<file path="src/rtl/pipe_ctrl.sv">
// Stall/flush sequencer for the 5-stage pipeline (fetch, decode, execute,
// memory, writeback). It resolves load-use hazards, taken-branch squashes
// and data-memory wait states. It also contains the debug halt/step/resume
// FSM, a sticky memory-timeout flag and a saturating stall-cycle counter.
module pipe_ctrl #(
   parameter int CNT_W       = 16,
   parameter int DRAIN_CYC   = 4,
   parameter int MEM_TIMEOUT = 255
) (
   input  logic             clk,
   input  logic             rst,
   input  logic [31:0]      ir_dc,
   input  logic             v_dc,
   input  logic [31:0]      ir_ex,
   input  logic             v_ex,
   input  logic             cp_ex,
   input  logic             mem_busy,
   input  logic             halt_req,
   input  logic             step_req,
   input  logic             resume_req,
   output logic             s_fe,
   output logic             s_dc,
   output logic             s_ex,
   output logic             s_me,
   output logic             s_wb,
   output logic             flush,
   output logic             halted,
   output logic             mem_err,
   output logic [CNT_W-1:0] stall_cnt
);

   localparam int DRN_W = (DRAIN_CYC > 1) ? $clog2(DRAIN_CYC) : 1;
   localparam logic [DRN_W-1:0] DRAIN_LAST = DRN_W'(DRAIN_CYC - 1);
   localparam logic [15:0] TO_LAST = 16'(MEM_TIMEOUT - 1);
   localparam logic [15:0] TO_MAX  = 16'(MEM_TIMEOUT);
   localparam logic [CNT_W-1:0] CNT_MAX = {CNT_W{1'b1}};

   localparam logic [6:0] OP_LOAD   = 7'b0000011;
   localparam logic [6:0] OP_LUI    = 7'b0110111;
   localparam logic [6:0] OP_AUIPC  = 7'b0010111;
   localparam logic [6:0] OP_JAL    = 7'b1101111;
   localparam logic [6:0] OP_OP     = 7'b0110011;
   localparam logic [6:0] OP_STORE  = 7'b0100011;
   localparam logic [6:0] OP_BRANCH = 7'b1100011;

   typedef enum logic [1:0] {
      ST_RUN    = 2'd0,
      ST_DRAIN  = 2'd1,
      ST_HALTED = 2'd2,
      ST_STEP   = 2'd3
   } state_t;

   state_t           state_r;
   state_t           state_nxt_s;
   logic [DRN_W-1:0] drain_cnt_r;
   logic [DRN_W-1:0] drain_cnt_nxt_s;
   logic [15:0]      to_cnt_r;
   logic             mem_err_r;
   logic [CNT_W-1:0] stall_cnt_r;
   logic             lu_s;
   logic             br_s;
   logic             timeout_s;
   logic [4:0]       stall_vec_s;   // {fe, dc, ex, me, wb}
   logic             flush_s;
   logic             halted_s;
   logic             unused_bits_s;

   // True when the load in execute writes a register that the decode
   // instruction actually reads (U/J formats read no source register).
   function automatic logic load_use(input logic [31:0] dc, input logic dc_v,
                                     input logic [31:0] ex, input logic ex_v);
      logic [4:0] rd;
      logic       use_rs1;
      logic       use_rs2;
      rd = ex[11:7];
      case (dc[6:0])
         OP_LUI, OP_AUIPC, OP_JAL: begin
            use_rs1 = 1'b0;
            use_rs2 = 1'b0;
         end
         OP_OP, OP_STORE, OP_BRANCH: begin
            use_rs1 = 1'b1;
            use_rs2 = 1'b1;
         end
         default: begin
            use_rs1 = 1'b1;
            use_rs2 = 1'b0;
         end
      endcase
      return ex_v & dc_v & (ex[6:0] == OP_LOAD) & (rd != 5'd0) &
             ((use_rs1 & (rd == dc[19:15])) | (use_rs2 & (rd == dc[24:20])));
   endfunction

   assign lu_s      = load_use(ir_dc, v_dc, ir_ex, v_ex);
   assign br_s      = v_ex & cp_ex;
   // The counter saturates at MEM_TIMEOUT, so a continuing busy run fires once.
   assign timeout_s = mem_busy & (to_cnt_r == TO_LAST);

   // Instruction fields that play no part in hazard detection.
   assign unused_bits_s = ^{ir_dc[31:25], ir_dc[14:7], ir_ex[31:12]};

   // Stall/flush/halted decode from the current state and this cycle's inputs.
   always_comb begin
      stall_vec_s = 5'b00000;
      flush_s     = 1'b0;
      halted_s    = 1'b0;
      if (rst) begin
         stall_vec_s = 5'b11111;
      end else begin
         case (state_r)
            ST_HALTED: begin
               stall_vec_s = 5'b11111;
               halted_s    = 1'b1;
            end
            ST_RUN, ST_DRAIN, ST_STEP: begin
               if (mem_busy) begin
                  stall_vec_s = 5'b11111;
               end else if (br_s) begin
                  flush_s = 1'b1;          // squashes the load-use victim too
               end else if (lu_s) begin
                  stall_vec_s = 5'b11000;  // bubble enters execute
               end else begin
                  stall_vec_s = 5'b00000;
               end
               if (state_r == ST_DRAIN) begin
                  stall_vec_s[4] = 1'b1;   // no new fetches while draining
               end else begin
                  stall_vec_s[4] = stall_vec_s[4];
               end
            end
            default: begin
               stall_vec_s = 5'b11111;
            end
         endcase
      end
   end

   // Debug FSM next state; a memory timeout overrides every other transition.
   always_comb begin
      state_nxt_s     = state_r;
      drain_cnt_nxt_s = drain_cnt_r;
      if (timeout_s) begin
         state_nxt_s = ST_HALTED;
      end else begin
         case (state_r)
            ST_RUN: begin
               if (halt_req) begin
                  state_nxt_s     = ST_DRAIN;
                  drain_cnt_nxt_s = {DRN_W{1'b0}};
               end else begin
                  state_nxt_s = ST_RUN;
               end
            end
            ST_DRAIN: begin
               if (!halt_req) begin
                  state_nxt_s = ST_RUN;
               end else if (mem_busy) begin
                  state_nxt_s = ST_DRAIN;
               end else if (drain_cnt_r == DRAIN_LAST) begin
                  state_nxt_s = ST_HALTED;
               end else begin
                  drain_cnt_nxt_s = drain_cnt_r + DRN_W'(1);
               end
            end
            ST_HALTED: begin
               if (resume_req) begin
                  state_nxt_s = ST_RUN;
               end else if (step_req && !mem_err_r) begin
                  state_nxt_s = ST_STEP;
               end else begin
                  state_nxt_s = ST_HALTED;
               end
            end
            ST_STEP: begin
               if (mem_busy) begin
                  state_nxt_s = ST_STEP;
               end else begin
                  state_nxt_s = ST_HALTED;
               end
            end
            default: begin
               state_nxt_s = ST_RUN;
            end
         endcase
      end
   end

   // FSM state and drain counter registers.
   always_ff @(posedge clk) begin
      if (rst) begin
         state_r     <= ST_RUN;
         drain_cnt_r <= {DRN_W{1'b0}};
      end else begin
         state_r     <= state_nxt_s;
         drain_cnt_r <= drain_cnt_nxt_s;
      end
   end

   // Consecutive mem_busy counter and the sticky timeout flag.
   always_ff @(posedge clk) begin
      if (rst) begin
         to_cnt_r  <= 16'd0;
         mem_err_r <= 1'b0;
      end else begin
         if (!mem_busy) begin
            to_cnt_r <= 16'd0;
         end else if (to_cnt_r != TO_MAX) begin
            to_cnt_r <= to_cnt_r + 16'd1;
         end
         if (timeout_s) begin
            mem_err_r <= 1'b1;
         end
      end
   end

   // Saturating count of RUN cycles in which fetch is held.
   always_ff @(posedge clk) begin
      if (rst) begin
         stall_cnt_r <= {CNT_W{1'b0}};
      end else if ((state_r == ST_RUN) && stall_vec_s[4] && (stall_cnt_r != CNT_MAX)) begin
         stall_cnt_r <= stall_cnt_r + CNT_W'(1'b1);
      end
   end

   assign {s_fe, s_dc, s_ex, s_me, s_wb} = stall_vec_s;
   assign flush     = flush_s;
   assign halted    = halted_s;
   assign mem_err   = mem_err_r;
   assign stall_cnt = stall_cnt_r;

endmodule

</file>
<file path="config.mk">
export PLATFORM = asap7
export DESIGN_NAME = pipe_ctrl
export DESIGN_NICKNAME = d
export VERILOG_FILES = /design/src/rtl/pipe_ctrl.sv
export SDC_FILE = /design/constraint.sdc
export NUM_CORES = 1
export LEC_CHECK = 0
export ABC_AREA = 0
export BUFFER_PORTS_ARGS = -buffer_cell BUFx2_ASAP7_75t_R
export CAP_MARGIN = 5
export CORE_MARGIN = 1
export CORE_UTILIZATION = 51
export CORNER = BC
export DETAILED_ROUTE_END_ITERATION = 10
export PLACE_DENSITY = 0.84
export SYNTH_ARGS = -nofsm -noshare
export SYNTH_HDL_FRONTEND = slang
export SYNTH_SLANG_ARGS = --single-unit
</file>
<file path="constraint.sdc">
# times in ps, capacitances in fF
create_clock -name clk -period 250 [get_ports clk]
set_clock_uncertainty 5 [all_clocks]
set_input_delay 0 -clock clk [delete_from_list [all_inputs] [get_ports clk]]
set_output_delay 0 -clock clk [all_outputs]
set_load 5 [all_outputs]
</file>
== Word-level counts from Yosys, hierarchy flattened ==
Index checks and enable logic that the tools add are counted.
Widths: inputs -> output; s select.
Word-level totals
  register bits: 37
  input bits: 73
Operators by class
  multiplexer cells: 28
  equal/unequal tests: 22
  bitwise logic cells: 11
  reduce and logical (&&, ||, !) cells: 13
  $add $sub $neg: 3
Operators by type and width (count)
  $add 16x1->16 const B: 2
  $eq 7x6->1 const B: 3
  $mux 5: 4
  $mux 2: 9
  $eq 16x8->1 const B: 1
  $ne 16x16->1 const B: 1
  $ne 16x8->1 const B: 1
  $eq 7x7->1 const B: 2
  $mux 1: 12
  $eq 5x5->1: 2
  $pmux 5 s2: 1
  $reduce_or 3->1: 3
  $and 1x1->1: 8
  $ne 2x2->1 const B: 4
  $pmux 2 s4: 1
  $eq 7x2->1 const B: 1
  $eq 7x5->1 const B: 1
  $eq 2x2->1 const B: 3
  $reduce_and 6->1: 1
  $ne 5x4->1 const B: 1
  $reduce_bool 5->1: 1
  $ne 4x3->1 const B: 1
  $pmux 2 s2: 1
  $reduce_or 2->1: 2
  other kinds (8): 11

== Longest topological paths before layout ==
Gate-level depths: netlist of run 1.
  word-level depth: 14
  gate-level depth with buffers: 10

== Worst setup path after synthesis of run 1 ==
No wires, ideal clock.
  kind: register to register
  from: reg stall_cnt_r[6] (netlist: stall_cnt[6])
  to: reg stall_cnt_r[11] (netlist: stall_cnt[11])
  library setup time: 15.2 ps
  data required time: 229.8 ps
  period minus slack after synthesis: 236.6 ps
  stages on the path, launching flop included: 8
  setup slack: 13.4 ps
  data arrival time: 216.4 ps
  cells stage by stage: DFFHQNx1 OR3x1 OR4x1 OR5x1 BUFx6f AND5x2 NAND3x2 AND3x2
Between the ends
  word-level cells in the longest chain between the ends: 2
  elaborated cells on any way between the ends: 3
RTL lines
  start: declaration: line 59  | logic [CNT_W-1:0] stall_cnt_r;
  start signal: assignment: line 219  | stall_cnt_r <= {CNT_W{1'b0}};
  start signal: assignment: line 221  | stall_cnt_r <= stall_cnt_r + CNT_W'(1'b1);
  branches (longest 2 deep; another with $add 16x1->16)
Several ways; the timed one is not identified.
A chain may end at the register's enable or synchronous reset.

== Worst setup path after layout of run 1 ==
  from: reg stall_cnt_r[8] (netlist: stall_cnt[8])
  to: reg stall_cnt_r[11] (netlist: stall_cnt[11])
The elaborated chain is that of the path after synthesis.

==> summary.md, run 1 <==
| Metric | Value |
|---|---|
| Achievable Freq | 4.21 GHz |
| Slew margin rel. | a little over four fifths |
| Outcome | completed |
| Antenna diode count | 0 |
| Unique masters post-synth | 34 |
| Asr flop ratio synth | 0% |
| Gate Count Post-Synth | between 200 and 300 |
| Filler cell count | 352 |
| Die Y | 10.0 um |
| Placed cell area | 38.8 sq um |
| R2R depth | 6 |
| Synth area leader | DFFHQNx1 |
| Hold path cells | 6 |
| CTS H-tree depth | 2 |
| Die footprint | 100 sq um |
| Clock Path Buffers | 2 |
| Non-filler cells, final | 400 |
| Clk Latency, worst-skew pair | ~40 ps |
| Crit. End Element | register |
| Routed via count | ~2600 |
| Share of layout cells above drive strength 1 | 40.9% |
| Gr ovfl total | 0 |
| Critical R2R Capture | stall_cnt[11]$_SDFFE_PP0P_ |
| Top-count cell post-synth | DFFHQNx1 |
| Post-CTS setup buffers | 0 |
| Synth top area share | between 30% and 40% |
| Req. time, crit path | approximately 280 ps |
| Post-Syn Area per Cell | roughly 0.12 sq um |
| DR WL/cell | 1.55 um |
| Clock transition at the registers of the reported paths | 26 ps |
| DR DRC count | 0 |
| Mapped Area | between 30 and 40 sq um |
| Die X | roughly 10 um |
| M4 routed WL | approximately 50 um |
| WP data arrival | approximately 260 ps |
| Synth cell count leaders | 37 x DFFHQNx1, 35 x INVx1, 27 x AND3x1 |
| CTS tree | done |
| Final TNS setup | 0 ps |
| Clock Sinks | 37 |
| Synth area leaders | DFFHQNx1 33%, AND3x1 7.2%, AO21x1 5.3%, INVx1 4.7%, NAND2x1 4.5% |
| Register bit total from synthesis | 37 |
| Hold_sp | halt_req |
| Slew @ Worst Pin | around 50 ps |
| Design Area, Final | 40.3 sq um |
| Initial Util | around 52% |
| M2 Wirelength | 236 um |
| Critical Path Start Type | register |
| Ys flop type | DFFHQNx1 |
| Pwr Density | ~11000 nW/um^2 |
| Peak VDD IR | ~3200 uV |
| All-Layer GR Usage | approximately 8.2% |
| Number of setup violations in the final report | 0 |
| Largest net degree at the start of global routing | 19 |
| CP max FO | 12 |
| DP Cell Count | between 300 and 400 |
| Worst hold path class | in2reg |
| Post-DRT Antenna Nets | 0 |
| WHS Endpoint | drain_cnt_r[1]$_SDFFE_PP0P_ |
| Post-layout nets | between 400 and 500 |
| First-pass GRT wire length | about 1.1 mm |
| Drt via density | about 6.5 |
| Static leakage power | 26.1 nW |
| Core footprint | roughly 63 sq um |
| Syn nets | about 340 |
| Utilization after layout | around 64% |
| IO Port Bufs | 61 |
| Sequential share of the synthesized area | 32.9% |
| Pwr Total | approximately 0.46 mW |
| Unrepaired setup endpoints after global routing | no |
| Max_cap viols | 0 |
| Top-level port count | slightly below 100 |
| Tmin final | 238 ps |
| Critical path class | reg2reg |
| Final worst path period share | between 90% and 100% |
| Slew Viols, Final | 0 |
| Total wire length | 618 um |
| TritonRoute pass-1 iters | 4 |
| Reg2reg setup slack | about 12 ps |
| Gpl congestion | around 0.53 |
| Total CTS buffers | 5 |
| Yosys warnings | 1 |
| Root buffer cell | BUFx2 |
| M3 wire len | 298 um |
| Initial drt markers | 43 |
| RR Startpoint | stall_cnt[8]$_SDFFE_PP0P_ |
| # rows | 29 |
| Number of global-route vias before repair | 2545 |
| DP Wirelength | ~500 um |
| Final hold viol count | 0 |
| P&R area growth vs syn | 22.8% |
registers in the layout, summed over array words and instances, names as in the netlist:
signal       flops
state_r          2
to_cnt_r        16
drain_cnt_r      2
stall_cnt       16
mem_err          1
critical path: stages, from the launching register on:
cell and delay [ps]:
DFFHQNx1 42, OR3x1 25, OR4x1 32, OR5x2 54, AND5x2 34, NAND3x2 15
AND3x2 21
cells in the final DEF (no fill, tap or decap), types with 4 or more instances in the layout:
master	n
AND2x2	10
AND3x1	27
AND4x2	4
AND5x1	12
AO21x1	20
AOI21x1	8
BUFx2	75
BUFx3	12
DFFHQNx1	37
INVx1	35
NAND2x1	17
NOR2x1	11
OA211x2	5
OAI21x1	6
OR3x1	13
OR4x1	5
XNOR2x2	6
XOR2x2	4
routing by layer:
layer	vias to the layer above	global-route usage (%)	part of all wire (%)
M7	-	0	0
M6	0	0	0
M5	0	3.66	5.3
M4	36	3.35	8.1
M3	134	16.1	48
M2	1369	17.0	38
M1	1073	-	-
worst max-delay path by stage:
stage / from / to / cells after the start
after floorplan: stall_cnt[6]$_SDFFE_PP0P_ / stall_cnt[11]$_SDFFE_PP0P_ / 7
after global placement: stall_cnt[3]$_SDFFE_PP0P_ / stall_cnt[11]$_SDFFE_PP0P_ / 6
after detailed placement: stall_cnt[8]$_SDFFE_PP0P_ / stall_cnt[11]$_SDFFE_PP0P_ / 6
after CTS: stall_cnt[8]$_SDFFE_PP0P_ / stall_cnt[11]$_SDFFE_PP0P_ / 6
after global routing: stall_cnt[8]$_SDFFE_PP0P_ / stall_cnt[11]$_SDFFE_PP0P_ / 6
final: stall_cnt[8]$_SDFFE_PP0P_ / stall_cnt[11]$_SDFFE_PP0P_ / 6
power breakdown:
part | switching, mW | internal (mW) | leakage (nW)
Sequential | 0.00270 | 0.225 | 6.09
Clock | 0.0799 | 0.0671 | 0.614
Combinational | 0.0433 | 0.0405 | 19.4
kinds of logic after synthesis:
family | share of synthesized area, %
AOI/OAI and AO/OA | 17.4
xor gates and xnor gates | 5.42
buffers and inverters | 9.29
DFF | 32.9
and+or+nand+nor | 35.0
cell type report:
class                      count  area, sq um  share of cell area [%]
multi-input combinational    177         19.0                    47.1
clock inverter                 1        0.102                   0.253
tap                           58         1.69                    4.20
timing repair buffer          83         6.30                    15.6
clock buffer                   7        0.714                    1.77
sequential                    37         10.8                    26.8
inverter                      37         1.72                    4.27
timing repair:
item,in CTS,in global routing
endpoints found under the hold margin,35,0
setup endpoints to repair,0,1
resized for setup,0,1
hold buffers,9,0
through the flow:
step           hold slack (ps)  setup WS (ps)
2_1_floorplan             4.12           13.4
3_3_place_gp              16.5           5.38
3_5_place_dp              16.2           5.08
4_1_cts                   3.73           6.00
5_1_grt                   3.44           7.74
6_report                  4.18           12.4
(Power assumes the default switching activity.)
==> inputs of run 2 (changes only) <==
--- a/config.mk
+++ b/config.mk
@@ -13,6 +13,7 @@
 export CORNER = BC
 export DETAILED_ROUTE_END_ITERATION = 10
 export PLACE_DENSITY = 0.84
+export SETUP_SLACK_MARGIN = 40.0
 export SYNTH_ARGS = -nofsm -noshare
 export SYNTH_HDL_FRONTEND = slang
 export SYNTH_SLANG_ARGS = --single-unit
==> run 2 against run 1 <==
  * Setup slack improved by 18 ps
  * Global-route usage is 0.71 points higher
  * Combinational power grew 6.8%
  * Core utilization grew 4.5 points
  * Critical path type unchanged
  * Highest routed layer unchanged
==> summary.md, run 2 (synthesized netlist as in run 1, its figures left out) <==
| Metric | Value |
|---|---|
| Tmin final | approximately 220 ps |
| Outcome | completed |
| Pre-CTS setup slack | approximately 7.7 ps |
| Layer carrying the most global-route usage | M3 |
| Gr ovfl total | 0 |
| Number of global-route vias before repair | roughly 2700 |
| DP Cell Count | between 300 and 400 |
| Die X | roughly 10 um |
| Post-route setup slack | around 30 ps |
| TritonRoute pass-1 iters | 2 |
| Leading cell type in the layout, fill and taps excluded | BUFx2 |
| Crit. End Element | register |
| Commonest cells after routing, fill and taps aside | 73 x BUFx2, 37 x DFFHQNx1, 36 x BUFx3, 34 x INVx1, 26 x AND3x1 |
| Final worst path period share | 88.0% |
| IO Port Bufs | slightly above 60 |
| Clock Path Buffers | 2 |
| Post-DRT Antenna Nets | 0 |
| Root buffer cell | BUFx2 |
| M4 routed WL | between 80 and 90 um |
| P&R area growth vs syn | 31.3% |
| Top-level port count | between 90 and 100 |
| Final hold viol count | 0 |
| CP cell instances | OR3x1 -> OR4x1 -> OR5x1 -> AND5x1 -> AO21x1 -> AOI21x1 |
| Largest net degree at the start of global routing | 27 |
| Clock transition at the registers of the reported paths | 27 ps |
| Worst path slowest cell | OR5x1 |
| Design Area, Final | 43.1 sq um |
| Critical path class | reg2reg |
| Achievable Freq | ~4.5 GHz |
| Initial drt markers | between 60 and 70 |
| All-Layer GR Usage | under 10% |
| Total CTS buffers | 5 |
| Filler cell count | approximately 330 |
| Clock Sinks | 37 |
| Routed via count | 2832 |
| Number of setup violations in the final report | 0 |
| Post-layout nets | 438 |
| M2 Wirelength | 249 um |
| Die Y | 10.0 um |
| DR DRC count | 0 |
| M2 usage | approximately 18% |
| Share of layout cells above drive strength 1 | ~46% |
| First-pass GRT wire length | 1.14 mm |
| CTS tree | done |
| M4 Use GR | roughly 3.3% |
| Gpl congestion | around 0.52 |
| Final TNS setup | 0 ps |
| Total wire length | roughly 740 um |
| Drt via density | roughly 6.7 |
| Max_cap viols | 0 |
| CTS H-tree depth | 2 |
| Clk Latency, worst-skew pair | about 40 ps |
| WP data arrival | 246 ps |
| CP max FO | 6 |
| Top delay family on crit path | simple AND/OR/NAND/NOR gates |
| Antenna diode count | 0 |
| Register cell area after layout | approximately 11 sq um |
| DR WL/cell | about 1.8 um |
| Slew margin rel. | 87.0% |
| Unrepaired setup endpoints after global routing | yes |
| Peak VDD IR | 3960 uV |
| Static leakage power | 29.8 nW |
| Placed cell area | 38.7 sq um |
| Initial Util | between 50% and 60% |
| Core footprint | roughly 63 sq um |
| Req. time, crit path | approximately 280 ps |
| DP Wirelength | a little under 500 um |
| Worst path bufs/invs | 0 |
| Critical Path Start Type | register |
| Non-filler cells, final | 423 |
| Slew Viols, Final | 0 |
| Multi-input logic area | between 15 and 20 sq um |
| Utilization after layout | roughly 69% |
| Pwr Density | between 10000 and 15000 nW/um^2 |
| # rows | 29 |
| M3 wire len | approximately 370 um |
| Slew @ Worst Pin | just over 40 ps |
| GRT M3 Usage | between 10% and 20% |
| Worst hold path class | in2reg |
| Critical path's largest stage delay | about 48 ps |
| Die footprint | about 100 sq um |
-- run 2: cell types whose count changed in the layout (fill, tap and decap cells not counted), sizes merged --
cell and delta:
INV -1, BUF +22, AO31 +1, OR5 +1
-- run 2: per-stage QoR --
stage	power, mW	hold slack [ps]
floorplan	0.299	4.14
global placement	0.317	23.3
detailed placement	0.318	23.2
CTS	0.482	1.53
global route	0.495	2.84
finish	0.486	2.29
-- run 2: cell type report --
class | instances | share of cell area, %
clock buffers | 7 | 2.13
multi-input cells | 179 | 45.7
well taps | 58 | 3.93
inverters | 37 | 4.03
repair buffers | 105 | 19.2
flip-flops and latches | 37 | 25.0
-- run 2: power by group --
group	switching, mW	internal [mW]
combinational	0.0463	0.0432
sequential	0.00208	0.225
clock	0.0792	0.0897
-- run 2: what timing repair did --
item	in CTS	in global routing
pin swaps	16	14
gates resized for setup	3	1
cloned	2	0
hold buffers	7	0
hold endpoints to repair	32	0
setup buffers	17	9
endpoints found under the setup margin	19	18
-- run 2: tightest hold or removal path, stage by stage --
cell and delay (ps):
BUFx2 10, BUFx2 11, BUFx2 16, INVx6 9, AND3x1 13
-- run 2: worst paths after layout --
path                            depth (start not counted)                   endpoint  slack, ps                      start
worst max-delay path                                    6  stall_cnt[6]$_SDFFE_PP0P_         30  stall_cnt[5]$_SDFFE_PP0P_
worst min-delay path                                    5  stall_cnt[9]$_SDFFE_PP0P_          2                        rst
worst max register to register                          6  stall_cnt[6]$_SDFFE_PP0P_         30  stall_cnt[5]$_SDFFE_PP0P_
worst min register to register                          1       mem_err$_SDFFE_PP0P_         34       mem_err$_SDFFE_PP0P_
-- run 2: per-layer routing --
metal / part of all wire [%] / vias up
M6: 0 / 0
M5: 5.7 / 0
M1: - / 1127
M4: 11 / 39
M7: 0 / -
M3: 50 / 190
M2: 34 / 1476
==> inputs of run 3 (changes only) <==
--- a/config.mk
+++ b/config.mk
@@ -5,11 +5,11 @@
 export SDC_FILE = /design/constraint.sdc
 export NUM_CORES = 1
 export LEC_CHECK = 0
-export ABC_AREA = 0
+export ABC_AREA = 1
 export BUFFER_PORTS_ARGS = -buffer_cell BUFx2_ASAP7_75t_R
 export CAP_MARGIN = 5
 export CORE_MARGIN = 1
-export CORE_UTILIZATION = 51
+export CORE_UTILIZATION = 53
 export CORNER = BC
 export DETAILED_ROUTE_END_ITERATION = 10
 export PLACE_DENSITY = 0.84
==> constraint.sdc (replaced) <==
# times in ps, capacitances in fF
create_clock -name clk -period 252 [get_ports clk]
set_clock_uncertainty 5 [all_clocks]
set_input_delay 0 -clock clk [delete_from_list [all_inputs] [get_ports clk]]
set_output_delay 0 -clock clk [all_outputs]
set_load 5 [all_outputs]
==> run 3 against run 2 <==
  * Total power up 9.6%
  * Sequential power up 3%
  * First-iteration DRC count down 66%
  * Critical path depth up 1
  * Register-to-register slack better by 16 ps
  * Setup slack better by 16 ps
  * Cell count up 14%
  * Synthesized area up 22%
  * Largest cell class unchanged
  * Largest power group unchanged
  * Highest routed layer unchanged
==> summary.md, run 3 <==
| Metric | Value |
|---|---|
| Layer carrying the most global-route usage | M3 |
| Crit. End Element | register |
| Comb power frac | roughly a quarter |
| Top-level port count | just under 100 |
| Total wire length | about 700 um |
| Commonest cells after routing, fill and taps aside | 69 x BUFx2, 60 x INVx1, 56 x NAND2x1, 42 x NOR2x1, 35 x DFFHQNx1 |
| Achievable Freq | between 4 and 5 GHz |
| CTS H-tree depth | 2 |
| Simple-gate portion of the synthesized area | between 30% and 40% |
| Leading cell type in the layout, fill and taps excluded | BUFx2 |
| DP Wirelength | roughly 570 um |
| P&R area growth vs syn | 19.0% |
| Synth cell count leaders | 60 x INVx1, 56 x NAND2x1, 42 x NOR2x1 |
| Req. time, crit path | between 200 and 300 ps |
| Sequential share of power | 44.0% |
| Max_cap viols | 0 |
| Register cell area after layout | ~11 sq um |
| Clock transition at the registers of the reported paths | around 26 ps |
| Clock share of power | between 30% and 40% |
| Net Sw Power | approximately 0.16 mW |
| Synthesized-area fraction occupied by adder cells | 0% |
| M4 Use GR | under 10% |
| Critical path class | reg2reg |
| Final TNS setup | 0 ps |
| GRT M3 Usage | ~16% |
| Static leakage power | 30.0 nW |
| Clk Latency, worst-skew pair | just under 40 ps |
| Post-DRT Antenna Nets | 0 |
| Top delay family on crit path | simple AND/OR/NAND/NOR gates |
| Critical Path Start Type | register |
| Filler cell count | between 400 and 500 |
| Hold path cells | 4 |
| Die footprint | approximately 110 sq um |
| CP max FO | 5 |
| Outcome | completed |
| Share of layout cells above drive strength 1 | about a third |
| Die X | approximately 11 um |
| Die Y | ~11 um |
| Clock Path Buffers | 2 |
| Initial Util | between 50 and 60% |
| Initial drt markers | 21 |
| Number of global-route vias before repair | around 2900 |
| Synth area leaders | DFFHQNx1 27%, NAND2x1 12%, NOR2x1 9.2%, XOR2x2 7.6%, INVx1 6.6% |
| Top-count cell post-synth | INVx1 |
| DR DRC count | 0 |
| Stages on worst setup path | 7 |
| Post-route setup slack | roughly 46 ps |
| Multi-input logic area | approximately 25 sq um |
| CP most frequent cell | NOR2x1 |
| Clock Sinks | 37 |
| Routed via count | between 2000 and 3000 |
| WP data arrival | roughly 230 ps |
| Core footprint | 72.3 sq um |
| Final worst path period share | between 80 and 90% |
| IO Port Bufs | 61 |
| Largest net degree at the start of global routing | 17 |
| Sw Ratio | 29.7% |
| Mapped Area | between 40 and 50 sq um |
| Critical path's largest stage delay | 46 ps |
| Pint | around 0.37 mW |
| Antenna diode count | 0 |
| Worst hold path class | in2reg |
| Ys flop type | DFFHQNx1 |
| Synth area leader | DFFHQNx1 |
| Total CTS buffers | 5 |
| Unique masters post-synth | 29 |
| All-Layer GR Usage | under 10% |
| # rows | 31 |
| Pre-CTS setup slack | 29.6 ps |
| Drt via density | around 6 |
| Yosys warnings | 1 |
| Syn nets | about 420 |
| Gr ovfl total | 0 |
| R2R depth | 7 |
| Worst path slowest cell | DFFHQNx1 |
| Post-synthesis compound-gate area fraction | approximately 17% |
| Final hold viol count | 0 |
| Gate Count Post-Synth | between 300 and 400 |
| Worst Hold Slack | between 1.5 and 2 ps |
| Slew Viols, Final | 0 |
| Slew @ Worst Pin | between 90 and 100 ps |
| Register bit total from synthesis | 37 |
| DR WL/cell | 1.46 um |
| Unrepaired setup endpoints after global routing | no |
| First-pass GRT wire length | around 1.2 mm |
| Post-layout nets | 494 |
| Post-Syn Area per Cell | between 0.1 and 0.15 sq um |
| Utilization after layout | about two thirds |
| Xor/xnor cell area share of the yosys netlist | 8.48% |
| CP cell instances | NOR2x1 -> AND3x1 -> AND4x1 -> AND2x2 -> INVx1 -> OA21x2 -> NOR2x1 |
| Root buffer cell | BUFx2 |
| Sequential share of the synthesized area | 26.9% |
| Peak VDD IR | about 3200 uV |
| CTS tree | done |
| Synth top area share | 26.9% |
| Gpl congestion | 0.550 |
| M2 usage | ~16% |
| Largest family of logic cells by synthesized area | simple AND/OR/NAND/NOR gates |
| Pwr Density | 11200 nW/um^2 |
| Asr flop ratio synth | 0% |
| TritonRoute pass-1 iters | 2 |
| Number of setup violations in the final report | 0 |
| Worst path bufs/invs | 1 |
| Tmin final | ~210 ps |
| Slew margin rel. | around 72% |
## run 3: changes by cell type in the layout (fill, tap and decap cells not counted), sizes merged, moves of 14 or more
cell / change
NAND2: +40
NOR2: +32
INV: +30
BUF: -29
XOR2: +16
OR3: -14
## run 3: worst reg2reg max path, delay by kind of cell, from the launching register on
| family | cells | stage delay [ps] |
|---|---|---|
| buffers and inverters | 1 | 15 |
| and+or+nand+nor | 5 | 112 |
| DFF | 1 | 46 |
| AOI/OAI and AO/OA | 1 | 20 |
## run 3: per-layer routing
| layer | wire length [um] | vias to the layer above |
|---|---|---|
| M1 | - | 1220 |
| M3 | 352 | 138 |
| M2 | 250 | 1481 |
| M4 | 61 | 47 |
| M5 | 39 | 0 |
| M6 | 0 | 0 |
| M7 | 0 | - |
## run 3: logic make-up after synthesis
logic type / after synthesis
AND/OR/NAND/NOR: 151
AO/OA/AOI/OAI: 62
flip-flops: 37
buffers and inverters: 77
XOR/XNOR: 21
## run 3: path summary, 6_finish.rpt
kind,from,end,slack [ps]
max reg2reg,to_cnt_r[0]$_SDFFE_PP0P_,to_cnt_r[13]$_SDFFE_PP0P_,46
min,mem_busy,state_r[0]$_SDFFE_PP0P_,2
min reg2reg,stall_cnt[15]$_SDFFE_PP0P_,stall_cnt[15]$_SDFFE_PP0P_,33
max,to_cnt_r[0]$_SDFFE_PP0P_,to_cnt_r[13]$_SDFFE_PP0P_,46
## run 3: area by class of cell
type | count | share of cell area [%]
multi-input cells | 234 | 52.9
well taps | 62 | 3.79
repair buffers | 76 | 12.2
inverters | 67 | 6.45
clock buffers | 7 | 1.93
flip-flops and latches | 37 | 22.7
## run 3: repair_timing
item / 4_1_cts / 5_1_grt
hold buffers: 3 / 0
hold endpoints to repair: 19 / 0
setup endpoints to repair: 14 / 16
setup buffers: 2 / 6
gates resized for setup: 2 / 1
## run 3: power groups by stage
| stage | clock (mW) | combinational [mW] | sequential (mW) |
|---|---|---|---|
| final | 0.165 | 0.133 | 0.234 |
| after CTS | 0.166 | 0.129 | 0.235 |
| after global routing | 0.172 | 0.139 | 0.235 |
| after global placement | 0 | 0.123 | 0.244 |
| after detailed placement | 0 | 0.124 | 0.245 |
| after floorplan | 0 | 0.0982 | 0.242 |
## run 3: metrics by stage
stage	total power, mW	instance area (sq um)	cells
floorplan	0.340	40.1	348
global placement	0.367	45.7	465
detailed placement	0.369	45.7	465
CTS	0.530	47.0	477
global route	0.546	47.7	483
finish	0.533	47.7	483
